File: src/rtl/uart_tx_arbiter.sv
// Round-robin, message-locked arbiter sharing the UART TX FIFO write port among NREQ producers.
// Define TX_ARB_TIMEOUT_EN to compile in revocation of a grant whose owner stalls for TIMEOUT cycles.
module uart_tx_arbiter #(
  parameter int NREQ    = 4,
  parameter int TIMEOUT = 255
) (
  input  logic              uart_clk,
  input  logic              rst_n,
  input  logic [NREQ-1:0]   req_valid,
  input  logic [8*NREQ-1:0] req_data,
  input  logic [NREQ-1:0]   req_last,
  output logic [NREQ-1:0]   req_ready,
  input  logic              tf_full,
  output logic              tf_wrreq,
  output logic [7:0]        tf_data,
  output logic [NREQ-1:0]   grant,
  output logic              busy,
  output logic              timeout_evt
);
  localparam int PW = (NREQ > 1) ? $clog2(NREQ) : 1;

  typedef enum logic {
    IDLE = 1'b0,
    XFER = 1'b1
  } state_t;

  state_t          state;
  state_t          state_nxt;
  logic [PW-1:0]   owner;
  logic [PW-1:0]   owner_nxt;
  logic [PW-1:0]   rr_ptr;
  logic [PW-1:0]   rr_ptr_nxt;
  logic [NREQ-1:0] grant_nxt;

  logic            own_valid;
  logic            own_last;
  logic [7:0]      own_data;
  logic            accept;
  logic            release_last;
  logic            gap_expire;
  logic            pick_found;
  logic [PW-1:0]   pick_idx;

  function automatic logic [PW-1:0] wrap_inc(input logic [PW-1:0] idx);
    if (idx == PW'(NREQ - 1)) return '0;
    return idx + PW'(1);
  endfunction

  // Rotate the valid vector so bit 0 is rr_ptr, then the lowest set bit is the winner.
  function automatic logic [PW:0] rr_pick(input logic [NREQ-1:0] vld,
                                          input logic [PW-1:0]   ptr);
    logic [2*NREQ-1:0] dbl;
    logic [PW:0]       pos;
    logic [PW:0]       res;
    dbl = {vld, vld} >> ptr;
    pos = '0;
    res = '0;
    for (int k = NREQ - 1; k >= 0; k--) begin
      if (dbl[k]) begin
        pos = {1'b0, ptr} + (PW+1)'(k);
        if (pos >= (PW+1)'(NREQ)) pos = pos - (PW+1)'(NREQ);
        res = {1'b1, pos[PW-1:0]};
      end
    end
    return res;
  endfunction

  assign {pick_found, pick_idx} = rr_pick(req_valid, rr_ptr);

  always_comb begin
    own_valid = 1'b0;
    own_last  = 1'b0;
    own_data  = '0;
    for (int i = 0; i < NREQ; i++) begin
      if (owner == PW'(i)) begin
        own_valid = req_valid[i];
        own_last  = req_last[i];
        own_data  = req_data[8*i +: 8];
      end
    end
  end

  // Write path is combinational so the owner's byte lands in the FIFO the same cycle.
  assign busy         = (state == XFER);
  assign accept       = busy & own_valid & ~tf_full;
  assign release_last = accept & own_last;
  assign tf_wrreq     = accept;
  assign tf_data      = accept ? own_data : 8'h00;
  assign req_ready    = (busy && !tf_full) ? grant : '0;

`ifdef TX_ARB_TIMEOUT_EN
  logic [15:0] gap_cnt;
  logic [15:0] gap_cnt_nxt;

  // Full-FIFO cycles are stalls on our side, not the producer's, so they hold the count.
  always_comb begin
    gap_cnt_nxt = gap_cnt;
    gap_expire  = 1'b0;
    if (!busy || own_valid) begin
      gap_cnt_nxt = '0;
    end else if (!tf_full) begin
      if (({1'b0, gap_cnt} + 17'd1) == 17'(TIMEOUT)) begin
        gap_expire  = 1'b1;
        gap_cnt_nxt = '0;
      end else begin
        gap_cnt_nxt = gap_cnt + 16'd1;
      end
    end
  end

  always_ff @(posedge uart_clk) begin
    if (!rst_n) begin
      gap_cnt     <= '0;
      timeout_evt <= 1'b0;
    end else begin
      gap_cnt     <= gap_cnt_nxt;
      timeout_evt <= gap_expire;
    end
  end
`else
  assign gap_expire  = 1'b0;
  assign timeout_evt = 1'b0;
`endif

  always_comb begin
    state_nxt  = state;
    owner_nxt  = owner;
    rr_ptr_nxt = rr_ptr;
    grant_nxt  = grant;
    case (state)
      IDLE: begin
        if (pick_found) begin
          state_nxt = XFER;
          owner_nxt = pick_idx;
          grant_nxt = NREQ'(1) << pick_idx;
        end
      end
      XFER: begin
        if (release_last || gap_expire) begin
          state_nxt  = IDLE;
          grant_nxt  = '0;
          rr_ptr_nxt = wrap_inc(owner);
        end
      end
      default: begin
        state_nxt = IDLE;
        grant_nxt = '0;
      end
    endcase
  end

  always_ff @(posedge uart_clk) begin
    if (!rst_n) begin
      state  <= IDLE;
      owner  <= '0;
      rr_ptr <= '0;
      grant  <= '0;
    end else begin
      state  <= state_nxt;
      owner  <= owner_nxt;
      rr_ptr <= rr_ptr_nxt;
      grant  <= grant_nxt;
    end
  end

endmodule

File: config.mk
export PLATFORM = asap7
export DESIGN_NAME = uart_tx_arbiter
export DESIGN_NICKNAME = d
export VERILOG_FILES = /design/src/rtl/uart_tx_arbiter.sv
export SDC_FILE = /design/constraint.sdc
export NUM_CORES = 1
export LEC_CHECK = 0
export BUFFER_PORTS_ARGS = -buffer_cell BUFx2_ASAP7_75t_R
export CORE_MARGIN = 1
export CORE_UTILIZATION = 25
export CORNER = BC
export CTS_BUF_LIST = BUFx4_ASAP7_75t_R BUFx8_ASAP7_75t_R BUFx16f_ASAP7_75t_R
export CTS_CLUSTER_DIAMETER = 10
export DETAILED_ROUTE_END_ITERATION = 6
export SYNTH_ARGS = -nofsm -noshare
export SYNTH_HDL_FRONTEND = slang
export SYNTH_SLANG_ARGS = --single-unit
File: constraint.sdc
# times in ps, capacitances in fF
create_clock -name uart_clk -period 350 [get_ports uart_clk]
set_input_delay 17.5 -clock uart_clk [delete_from_list [all_inputs] [get_ports uart_clk]]
set_output_delay 17.5 -clock uart_clk [all_outputs]
set_load 5 [all_outputs]
==> qor.yml, run 1 <==
die:
  coreArea_sq_um: 55.1
  die_h_um: 9.59
  die-area_sq_um: 92.0
  fp-row-count: 27
  die_x_um: 9.59
  start_util: 0.261
  io_pins: 62
critical_path:
  r2r-end: "rr_ptr[1]"
  r2r_start: "owner[0]"
  required_ps: 333
  cp-startpoint: "owner[0]"
  startpoint_type: "register"
  path_buf_inv: 3
  crit_family: "buffers and inverters"
  cpMaxStageDelayCell: "DFFHQNx1"
  crit_chain: "INVx1 -> OA21x2 -> AOI22x1 -> INVx2 -> OA211x2 -> BUFx2"
  crit_fanout: 13
  crit_type: "register to primary output"
  cp-end-kind: "primary output"
  cp.depth: 6
  worstPathArrival_ps: 266
  max_stage_delay_ps: 62
  reg2reg_slack_ps: 129
  rr_worst_depth: 6
  cp-endpoint: "tf_data[2]"
timing:
  fmax_ghz: 3.53
  period_share: 0.809
  worst_slack_ps: 66.8
  fin_crit_ps: 283
  worstMarginPinSlew_ps: 67.2
  maxSlewHeadroom: 0.790
  setup_violations: 0
  holdWs_ps: 10.1
  hold_viol_final: 0
  slew_viol_final: 0
  rsz0062_at_grt: "false"
  fin_tns_setup_ps: 0
  skew_ps: 0.864
power_and_ir_drop:
  clkPwrFrac: 0.244
  p_sw_uw: 54.9
  power_leakage_uw: 0.0129
  combinationalPowerShare: 0.475
  irDropWorstVdd_mv: 1.47
  switching_share: 0.329
  seq_power_share: 0.281
  power.density_mw_per_mm2: 8400
  p_int_uw: 112
placed_design:
  placed_area_sq_um: 19.5
  portBuffers: 60
  place_congestion: 0.516
  hpwl_um: 289
  dpl_worst_slack_ps: 104
status:
  status: "complete, no violations"
cts:
  cts.clk_slew.worst_paths_ps: 10
  cts_resized: 0
  clk_latency_ps: 35
  numCtsBuffers: 3
  cts_root_buf: "BUFx4"
  cts_setup_buffers: 0
  holdBufCountCts: 0
  clockBufferDepth: 2
  h-tree-depth: 1
  cts_sinks: 9
  cts_tree: "built"
logic_synthesis:
  synth_area_leader_cell: "DFFHQNx1"
  ys_top_cells_by_area: "DFFHQNx1, AND2x2, AO21x1"
  synth_cell_types: 26
  syn_inst: 135
  ys.warnings.count: 1
  yosys.area.top_type_share: 0.182
  synthTopCellsByCount: "AND2x2, AO21x1, OA211x2"
  async_flop_share: 0
  yosysMostFrequentCell: "AND2x2"
  ys_seq_area_frac: 0.182
  synth_top_flop_cell: "DFFHQNx1"
  ys_ff_latch: 9
  syn-num-nets: 178
  syn-mean-instance-area_sq_um: 0.107
  syn_area_sq_um: 14.4
layout:
  postLayoutCellArea_sq_um: 19.9
  fin_nets: 234
  syn_to_final_growth_pct: 38.0
  drive_above_1_share: 0.663
  antenna_cells: 0
  n_fill_cell: 307
global_routing:
  grt_pass1_wl_um: 579
  grt_max_degree: 24
  grt_pass1_vias: 1364
  grt_overflow: 0
  gr-usage-all-layers: 0.0492
detailed_routing:
  route.detailed.drc: 0
  wl_per_cell_um: 1.45
  drtPass1Iterations: 4
  antenna_left: 0
  vias: 1398
  wl_um: 354
  vias_per_cell: 5.73
  drt_iter0_markers: 22
run:
  drv_cap: 0
min_path:
  min_path_type: "primary input to register"
==> metrics by stage <==
stage / utilization / cells / total power [uW]
2_1_floorplan: - / 135 / 112
3_3_place_gp: 0.353 / 240 / 127
3_5_place_dp: 0.353 / 240 / 128
4_1_cts: 0.361 / 244 / 168
5_1_grt: 0.361 / 244 / 172
6_report: 0.361 / 244 / 167
==> kinds of logic (layout without fill, tap and decap cells) <==
kind of cell	after synthesis	in the layout	synth area share
buf+inv	23	78	0.110
xor+xnor	1	1	0.0111
other cells	1	1	0.00304
compound gates	57	57	0.416
simple gates	44	44	0.277
flops	9	9	0.182
==> final cells by class <==
type / count / area [sq um] / share of cell area
Timing Repair Buffer: 61 / 4.46 / 0.225
Inverter: 13 / 0.612 / 0.0308
Multi-Input combinational cell: 102 / 10.1 / 0.511
Sequential cell: 9 / 2.62 / 0.132
Tie cell: 1 / 0.0437 / 0.00220
Tap cell: 54 / 1.57 / 0.0792
Clock buffer: 4 / 0.408 / 0.0205
==> state kept, by name, summed over array words and instances (netlist names) <==
signal  count
busy        1
grant       4
owner       2
rr_ptr      2
==> routing by layer <==
metal / up-vias / wire, um / GRT usage / part of all wire
M7: - / 0 / 0 / 0
M6: 0 / 0 / 0 / 0
M5: 0 / 37 / 0.0381 / 0.10
M4: 32 / 56 / 0.0287 / 0.16
M3: 111 / 142 / 0.0839 / 0.40
M2: 676 / 118 / 0.0948 / 0.33
M1: 579 / - / - / -
==> power groups by stage <==
stage / Clock (uW) / Sequential (uW) / Combinational (uW)
floorplan: 0 / 46.4 / 65.6
global placement: 0 / 47.9 / 79.5
detailed placement: 0 / 48.0 / 79.6
CTS: 41.2 / 46.9 / 79.8
global route: 42.2 / 47.2 / 82.8
finish: 40.7 / 46.9 / 79.3
==> cell usage in the layout, fill, tap and decap left out, types with 3 or more instances in the layout <==
master / netlist / routed
AND2x2: 27 / 27
AO21x1: 25 / 25
AO32x1: 3 / 3
BUFx2: 5 / 60
BUFx4: 0 / 4
DFFHQNx1: 9 / 9
INVx1: 11 / 11
NAND2x1: 3 / 3
OA211x2: 16 / 16
OA21x2: 5 / 5
OAI21x1: 3 / 3
OR2x2: 8 / 8
==> how the worst min path moves through the flow <==
stage,from,end,slack (ps),cells past startpoint
finish,rst_n,grant[3],10,2
global route,rst_n,grant[1],11,2
CTS,rst_n,grant[2],10,2
detailed placement,rst_n,grant[2],47,2
global placement,rst_n,grant[2],48,2
floorplan,rst_n,grant[2],31,2
==> worst reg2reg max path: cells and delay by family, from the launching register on <==
kind,cells,stage delay [ps]
compound gates,4,93
buf+inv,2,65
flops,1,62
Power figures use the tool's default switching activity.
==> inputs of run 2 (changes only) <==
clock period = 290 ps   (was 350 ps; I/O delays follow)
==> run 2 against run 1 <==
  * Global-route usage rose by 0.26 points
  * Clock skew rose by 0.27 ps
  * Worst hold slack got worse by 3.2 ps
  * Setup slack got worse by 27 ps
  * Cell area rose by 0.44%
  * Die area did not move
  * Clock power rose by 25%
==> qor.yml, run 2 (synthesis results as in run 1) <==
status:
  status: "complete, no violations"
die:
  fp-row-count: 27  # unchanged
  coreArea_sq_um: 55.1  # unchanged
  die-area_sq_um: 92.0  # unchanged
  io_pins: 62  # unchanged
  die_x_um: 9.59  # unchanged
  die_h_um: 9.59  # unchanged
  start_util: 0.261  # unchanged
power_and_ir_drop:
  clkPwrFrac: 0.250  # +0.006
  power_leakage_uw: 0.0130  # +0.80%
  combinationalPowerShare: 0.477  # +0.002
  irDropWorstVdd_mv: 1.42  # -3.1%
  p_sw_uw: 68.0  # +24%
  p_int_uw: 136  # +21%
  switching_share: 0.334  # +0.00501
  seq_power_share: 0.273  # -0.008
  power.density_mw_per_mm2: 10200  # +21%
detailed_routing:
  route.detailed.drc: 0  # unchanged
  wl_per_cell_um: 1.50  # +3.5%
  vias_per_cell: 5.55  # -3.1%
  wl_um: 368  # +4.0%
  drt_iter0_markers: 32  # +45%
  wl_m3_um: 144  # +1.4%
  maxUsedRoutingLayer: "M5"
  drtPass1Iterations: 2  # -2
  dr_wl_m4_um: 50  # -11%
  antenna_left: 0  # unchanged
  vias: 1360  # -2.7%
  m2Wirelength_um: 135  # +14%
cts:
  clk_latency_ps: 35  # about the same
  clockBufferDepth: 2  # unchanged
  cts_root_buf: "BUFx4"
  cts_tree: "built"
  cts_setup_buffers: 0  # unchanged
  cts_resized: 0  # unchanged
  holdBufCountCts: 0  # unchanged
  h-tree-depth: 1  # unchanged
  cts_sinks: 9  # unchanged
  cts.clk_slew.worst_paths_ps: 11  # about the same
  numCtsBuffers: 3  # unchanged
min_path:
  hold_start: "rst_n"
  whs_endpoint: "grant[3]"
  min_path_type: "primary input to register"
  whs_path_depth: 2  # unchanged
critical_path:
  r2r_start: "owner[1]"
  crit_type: "register to primary output"
  required_ps: 276  # -57 ps
  r2r-end: "grant[2]"
  reg2reg_slack_ps: 99  # -30 ps
  startpoint_type: "register"
  worstPathArrival_ps: 236  # -30 ps
  crit_fanout: 11  # -2
  rr_worst_depth: 6  # unchanged
  cp-end-kind: "primary output"
layout:
  multiInputGateArea_sq_um: 10.1  # unchanged
  layout_common_cells: "BUFx2, AND2x2, AO21x1, OA211x2, INVx1"
  largest_reg_flops: 4  # unchanged
  postLayoutCellArea_sq_um: 20.0  # +0.44%
  drive_above_1_share: 0.665  # +0.00176
  largest-register: "grant"
  reg_top3: "grant (4), owner (2), rr_ptr (2)"
  final-seq-area_sq_um: 2.62  # unchanged
  antenna_cells: 0  # unchanged
  fin_nets: 235  # +0.43%
  n_fill_cell: 287  # -6.5%
  mostFrequentLayoutCell: "BUFx2"
  postLayoutCoreUtil: 0.362  # +0.00159
  syn_to_final_growth_pct: 38.6
timing:
  fin_tns_setup_ps: 0  # unchanged
  worstMarginPinSlew_ps: 60.4  # -6.77 ps
  fin_crit_ps: 251
  maxSlewHeadroom: 0.811  # +0.0212
  skew_ps: 1.13  # +0.270 ps
  setup_violations: 0  # unchanged
  fmax_ghz: 3.99
  hold_viol_final: 0  # unchanged
  rsz0062_at_grt: "false"
  period_share: 0.864
  slew_viol_final: 0  # unchanged
global_routing:
  gr-usage-all-layers: 0.0518  # +0.00258
  grt_overflow: 0  # unchanged
  grt_pass1_wl_um: 595  # +2.8%
  grt_pass1_vias: 1376  # +0.88%
  grt_max_degree: 21  # -13%
placed_design:
  portBuffers: 60  # unchanged
  hpwl_um: 305  # +5.7%
  place_congestion: 0.527  # +2.1%
  placed_area_sq_um: 19.6  # +0.45%
run:
  drv_cap: 0  # unchanged
[run 2: cell types whose count changed in the layout (fill, tap and decap cells not counted), sizes merged]
cell	previous run	this run
BUF	65	66
[run 2: worst max path at each step]
stage / endpoint / slack, ps / cells after the start / start
6_report: tf_data[4] / 39 / 6 / busy
4_1_cts: tf_data[4] / 40 / 6 / busy
3_3_place_gp: tf_data[3] / 83 / 6 / busy
5_1_grt: tf_data[4] / 31 / 6 / busy
3_5_place_dp: tf_data[2] / 80 / 6 / busy
2_1_floorplan: tf_data[0] / 103 / 7 / owner[1]
[run 2: metrics by stage]
step | instances | hold slack (ps) | total power, uW | worst slack, ps
floorplan | 135 | 28.0 | 135 | 103
global placement | 241 | 44.7 | 154 | 82.5
detailed placement | 241 | 44.1 | 155 | 79.8
CTS | 245 | 6.13 | 205 | 40.0
global route | 245 | 8.15 | 211 | 30.9
finish | 245 | 6.88 | 204 | 39.4
[run 2: cell type report]
type	instances	share of cell area
tie cells	1	0.00219
well taps	54	0.0789
inverters	13	0.0307
repair buffers	62	0.228
clock buffers	4	0.0205
multi-input cells	102	0.508
flip-flops and latches	9	0.131
[run 2: per-layer routing]
layer  global-route usage  vias to the layer above
M4                 0.0283                       31
M6                      0                        0
M7                      0                        -
M3                 0.0856                       98
M2                  0.106                      650
M1                      -                      581
M5                 0.0386                        0
[run 2: critical path, cell delays in order, from the launching register on]
cell	delay, ps
DFFHQNx1	59
NOR2x2	21
AND2x2	20
AOI22x1	21
INVx2	21
OA211x2	34
BUFx2	20
[run 2: power by group through the flow]
stage / sequential, uW / combinational [uW] / clock (uW)
after floorplan: 56.0 / 79.1 / 0
after global placement: 56.9 / 97.5 / 0
after detailed placement: 56.9 / 97.8 / 0
after CTS: 55.6 / 98.0 / 51.4
after global routing: 55.8 / 102 / 53.0
final: 55.5 / 97.2 / 50.9
==> inputs of run 3 (changes only) <==
CAP_MARGIN = 10   (was default)
RECOVER_POWER = 50   (was default)
==> run 3 against run 2 <==
  * Setup slack worse by 14 ps
  * Routed wire length stayed put
  * Non-clock buffer count stayed put
  * Via count stayed put
  * Global-route usage stayed put
  * Clock power hardly changed
  * Maximum frequency is 5.4% lower
  * Utilization is 0.053 points lower
  * Sequential power hardly changed
  * Power is 0.13% lower
  * Cell area is 0.15% lower
==> qor.yml, run 3 (synthesis results as in run 1) <==
status:
  status: "complete, no violations"
layout:
  largest-register: "grant"
  syn_to_final_growth_pct: 38.4
  layout_common_cells: "BUFx2, AND2x2, AO21x1, OA211x2, INVx1"
  fin_nets: 235  # unchanged
  fin_cells: 245  # unchanged
  reg_top3: "grant (4), owner (2), rr_ptr (2)"
  antenna_cells: 0  # unchanged
  largest_reg_flops: 4  # unchanged
  mostFrequentLayoutCell: "BUFx2"
  drive_above_1_share: 0.660  # -0.00524
critical_path:
  cpMaxStageDelayCell: "DFFHQNx1"
  reg2reg_slack_ps: 89  # -10 ps
  crit_type: "register to primary output"
  crit_fanout: 11  # unchanged
  crit_chain: "NOR2x2 -> AND2x2 -> AOI22x1 -> INVx1 -> OA211x2 -> BUFx2"
  required_ps: 276  # about the same
  cp-end-kind: "primary output"
  path_buf_inv: 2  # unchanged
  max_stage_delay_ps: 59  # about the same
  worstPathArrival_ps: 250  # +14 ps
  crit_family: "compound AO/OA/AOI/OAI gates"
  startpoint_type: "register"
global_routing:
  grt_pass1_wl_um: 595  # unchanged
  grt_pass1_vias: 1376  # unchanged
  gr-usage-all-layers: 0.0518  # unchanged
  grt_max_degree: 21  # unchanged
  grt_overflow: 0  # unchanged
detailed_routing:
  antenna_left: 0  # unchanged
  vias_per_cell: 5.55  # unchanged
  vias: 1360  # unchanged
  wl_per_cell_um: 1.50  # unchanged
  drt_iter0_markers: 32  # unchanged
  drtPass1Iterations: 2  # unchanged
  route.detailed.drc: 0  # unchanged
  wl_um: 368  # unchanged
timing:
  fin_crit_ps: 265  # +14.2 ps
  slew_viol_final: 0  # unchanged
  fin_tns_setup_ps: 0  # unchanged
  skew_ps: 1.13  # -0.000470 ps
  fmax_ghz: 3.78  # -5.4%
  period_share: 0.913  # +0.0490
  worstMarginPinSlew_ps: 60.4  # unchanged
  worst_slack_ps: 25.2  # -14.2 ps
  hold_viol_final: 0  # unchanged
  setup_violations: 0  # unchanged
  maxSlewHeadroom: 0.811  # unchanged
  holdWs_ps: 6.88  # unchanged
  rsz0062_at_grt: "false"
cts:
  holdBufCountCts: 0  # unchanged
  h-tree-depth: 1  # unchanged
  cts_root_buf: "BUFx4"
  clk_latency_ps: 35  # about the same
  cts_setup_buffers: 0  # unchanged
  clockBufferDepth: 2  # unchanged
  numCtsBuffers: 3  # unchanged
  cts_tree: "built"
  cts_sinks: 9  # unchanged
  cts.clk_slew.worst_paths_ps: 11  # about the same
  cts_resized: 0  # unchanged
placed_design:
  place_congestion: 0.527  # unchanged
  portBuffers: 60  # unchanged
  hpwl_um: 305  # unchanged
  dpl_worst_slack_ps: 79.8  # unchanged
  dpl.cell_count: 241  # unchanged
die:
  coreArea_sq_um: 55.1  # unchanged
  die_h_um: 9.59  # unchanged
  die-area_sq_um: 92.0  # unchanged
  io_pins: 62  # unchanged
  fp-row-count: 27  # unchanged
  die_x_um: 9.59  # unchanged
  start_util: 0.261  # unchanged
power_and_ir_drop:
  irDropWorstVdd_mv: 1.42  # -0.12%
  power.density_mw_per_mm2: 10200  # about the same
  power_leakage_uw: 0.0130  # -0.40%
  power_uw: 203  # -0.13%
min_path:
  min_path_type: "primary input to register"
run:
  drv_cap: 0  # unchanged
-- run 3: final cells by class --
type,count,area (sq um)
fillers,286,35.2
multi-input cells,102,10.1
repair buffers,62,4.53
flip-flops and latches,9,2.62
well taps,54,1.57
inverters,13,0.598
clock buffers,4,0.408
tie cells,1,0.0437
-- run 3: per-layer routing --
layer / wire, um / vias to the layer above / track usage
M1: - / 581 / -
M2: 135 / 650 / 0.106
M3: 144 / 98 / 0.0856
M4: 50 / 31 / 0.0283
M5: 38 / 0 / 0.0386
M6: 0 / 0 / 0
M7: 0 / - / 0
-- run 3: report_power, final --
group	total, uW	switching (uW)	leakage (uW)	internal, uW
Combinational	97.0	46.1	0.0112	50.8
Sequential	55.5	3.60	0.00146	51.9
Clock	50.9	18.2	0.000304	32.7
Total	203	67.9	0.0130	135
-- run 3: per-stage QoR --
| stage | area (sq um) | util |
|---|---|---|
| global placement | 19.6 | 0.355 |
| finish | 19.9 | 0.362 |
| detailed placement | 19.6 | 0.355 |
| CTS | 20.0 | 0.362 |
| floorplan | 14.4 | - |
| global route | 19.9 | 0.362 |
-- run 3: worst paths after layout --
| kind | depth (start not counted) | startpoint | to |
|---|---|---|---|
| setup / recovery | 6 | busy | tf_data[4] |
| hold / removal | 2 | rst_n | grant[3] |
| setup reg to reg | 6 | busy | rr_ptr[1] |
| hold reg to reg | 2 | grant[3] | grant[3] |
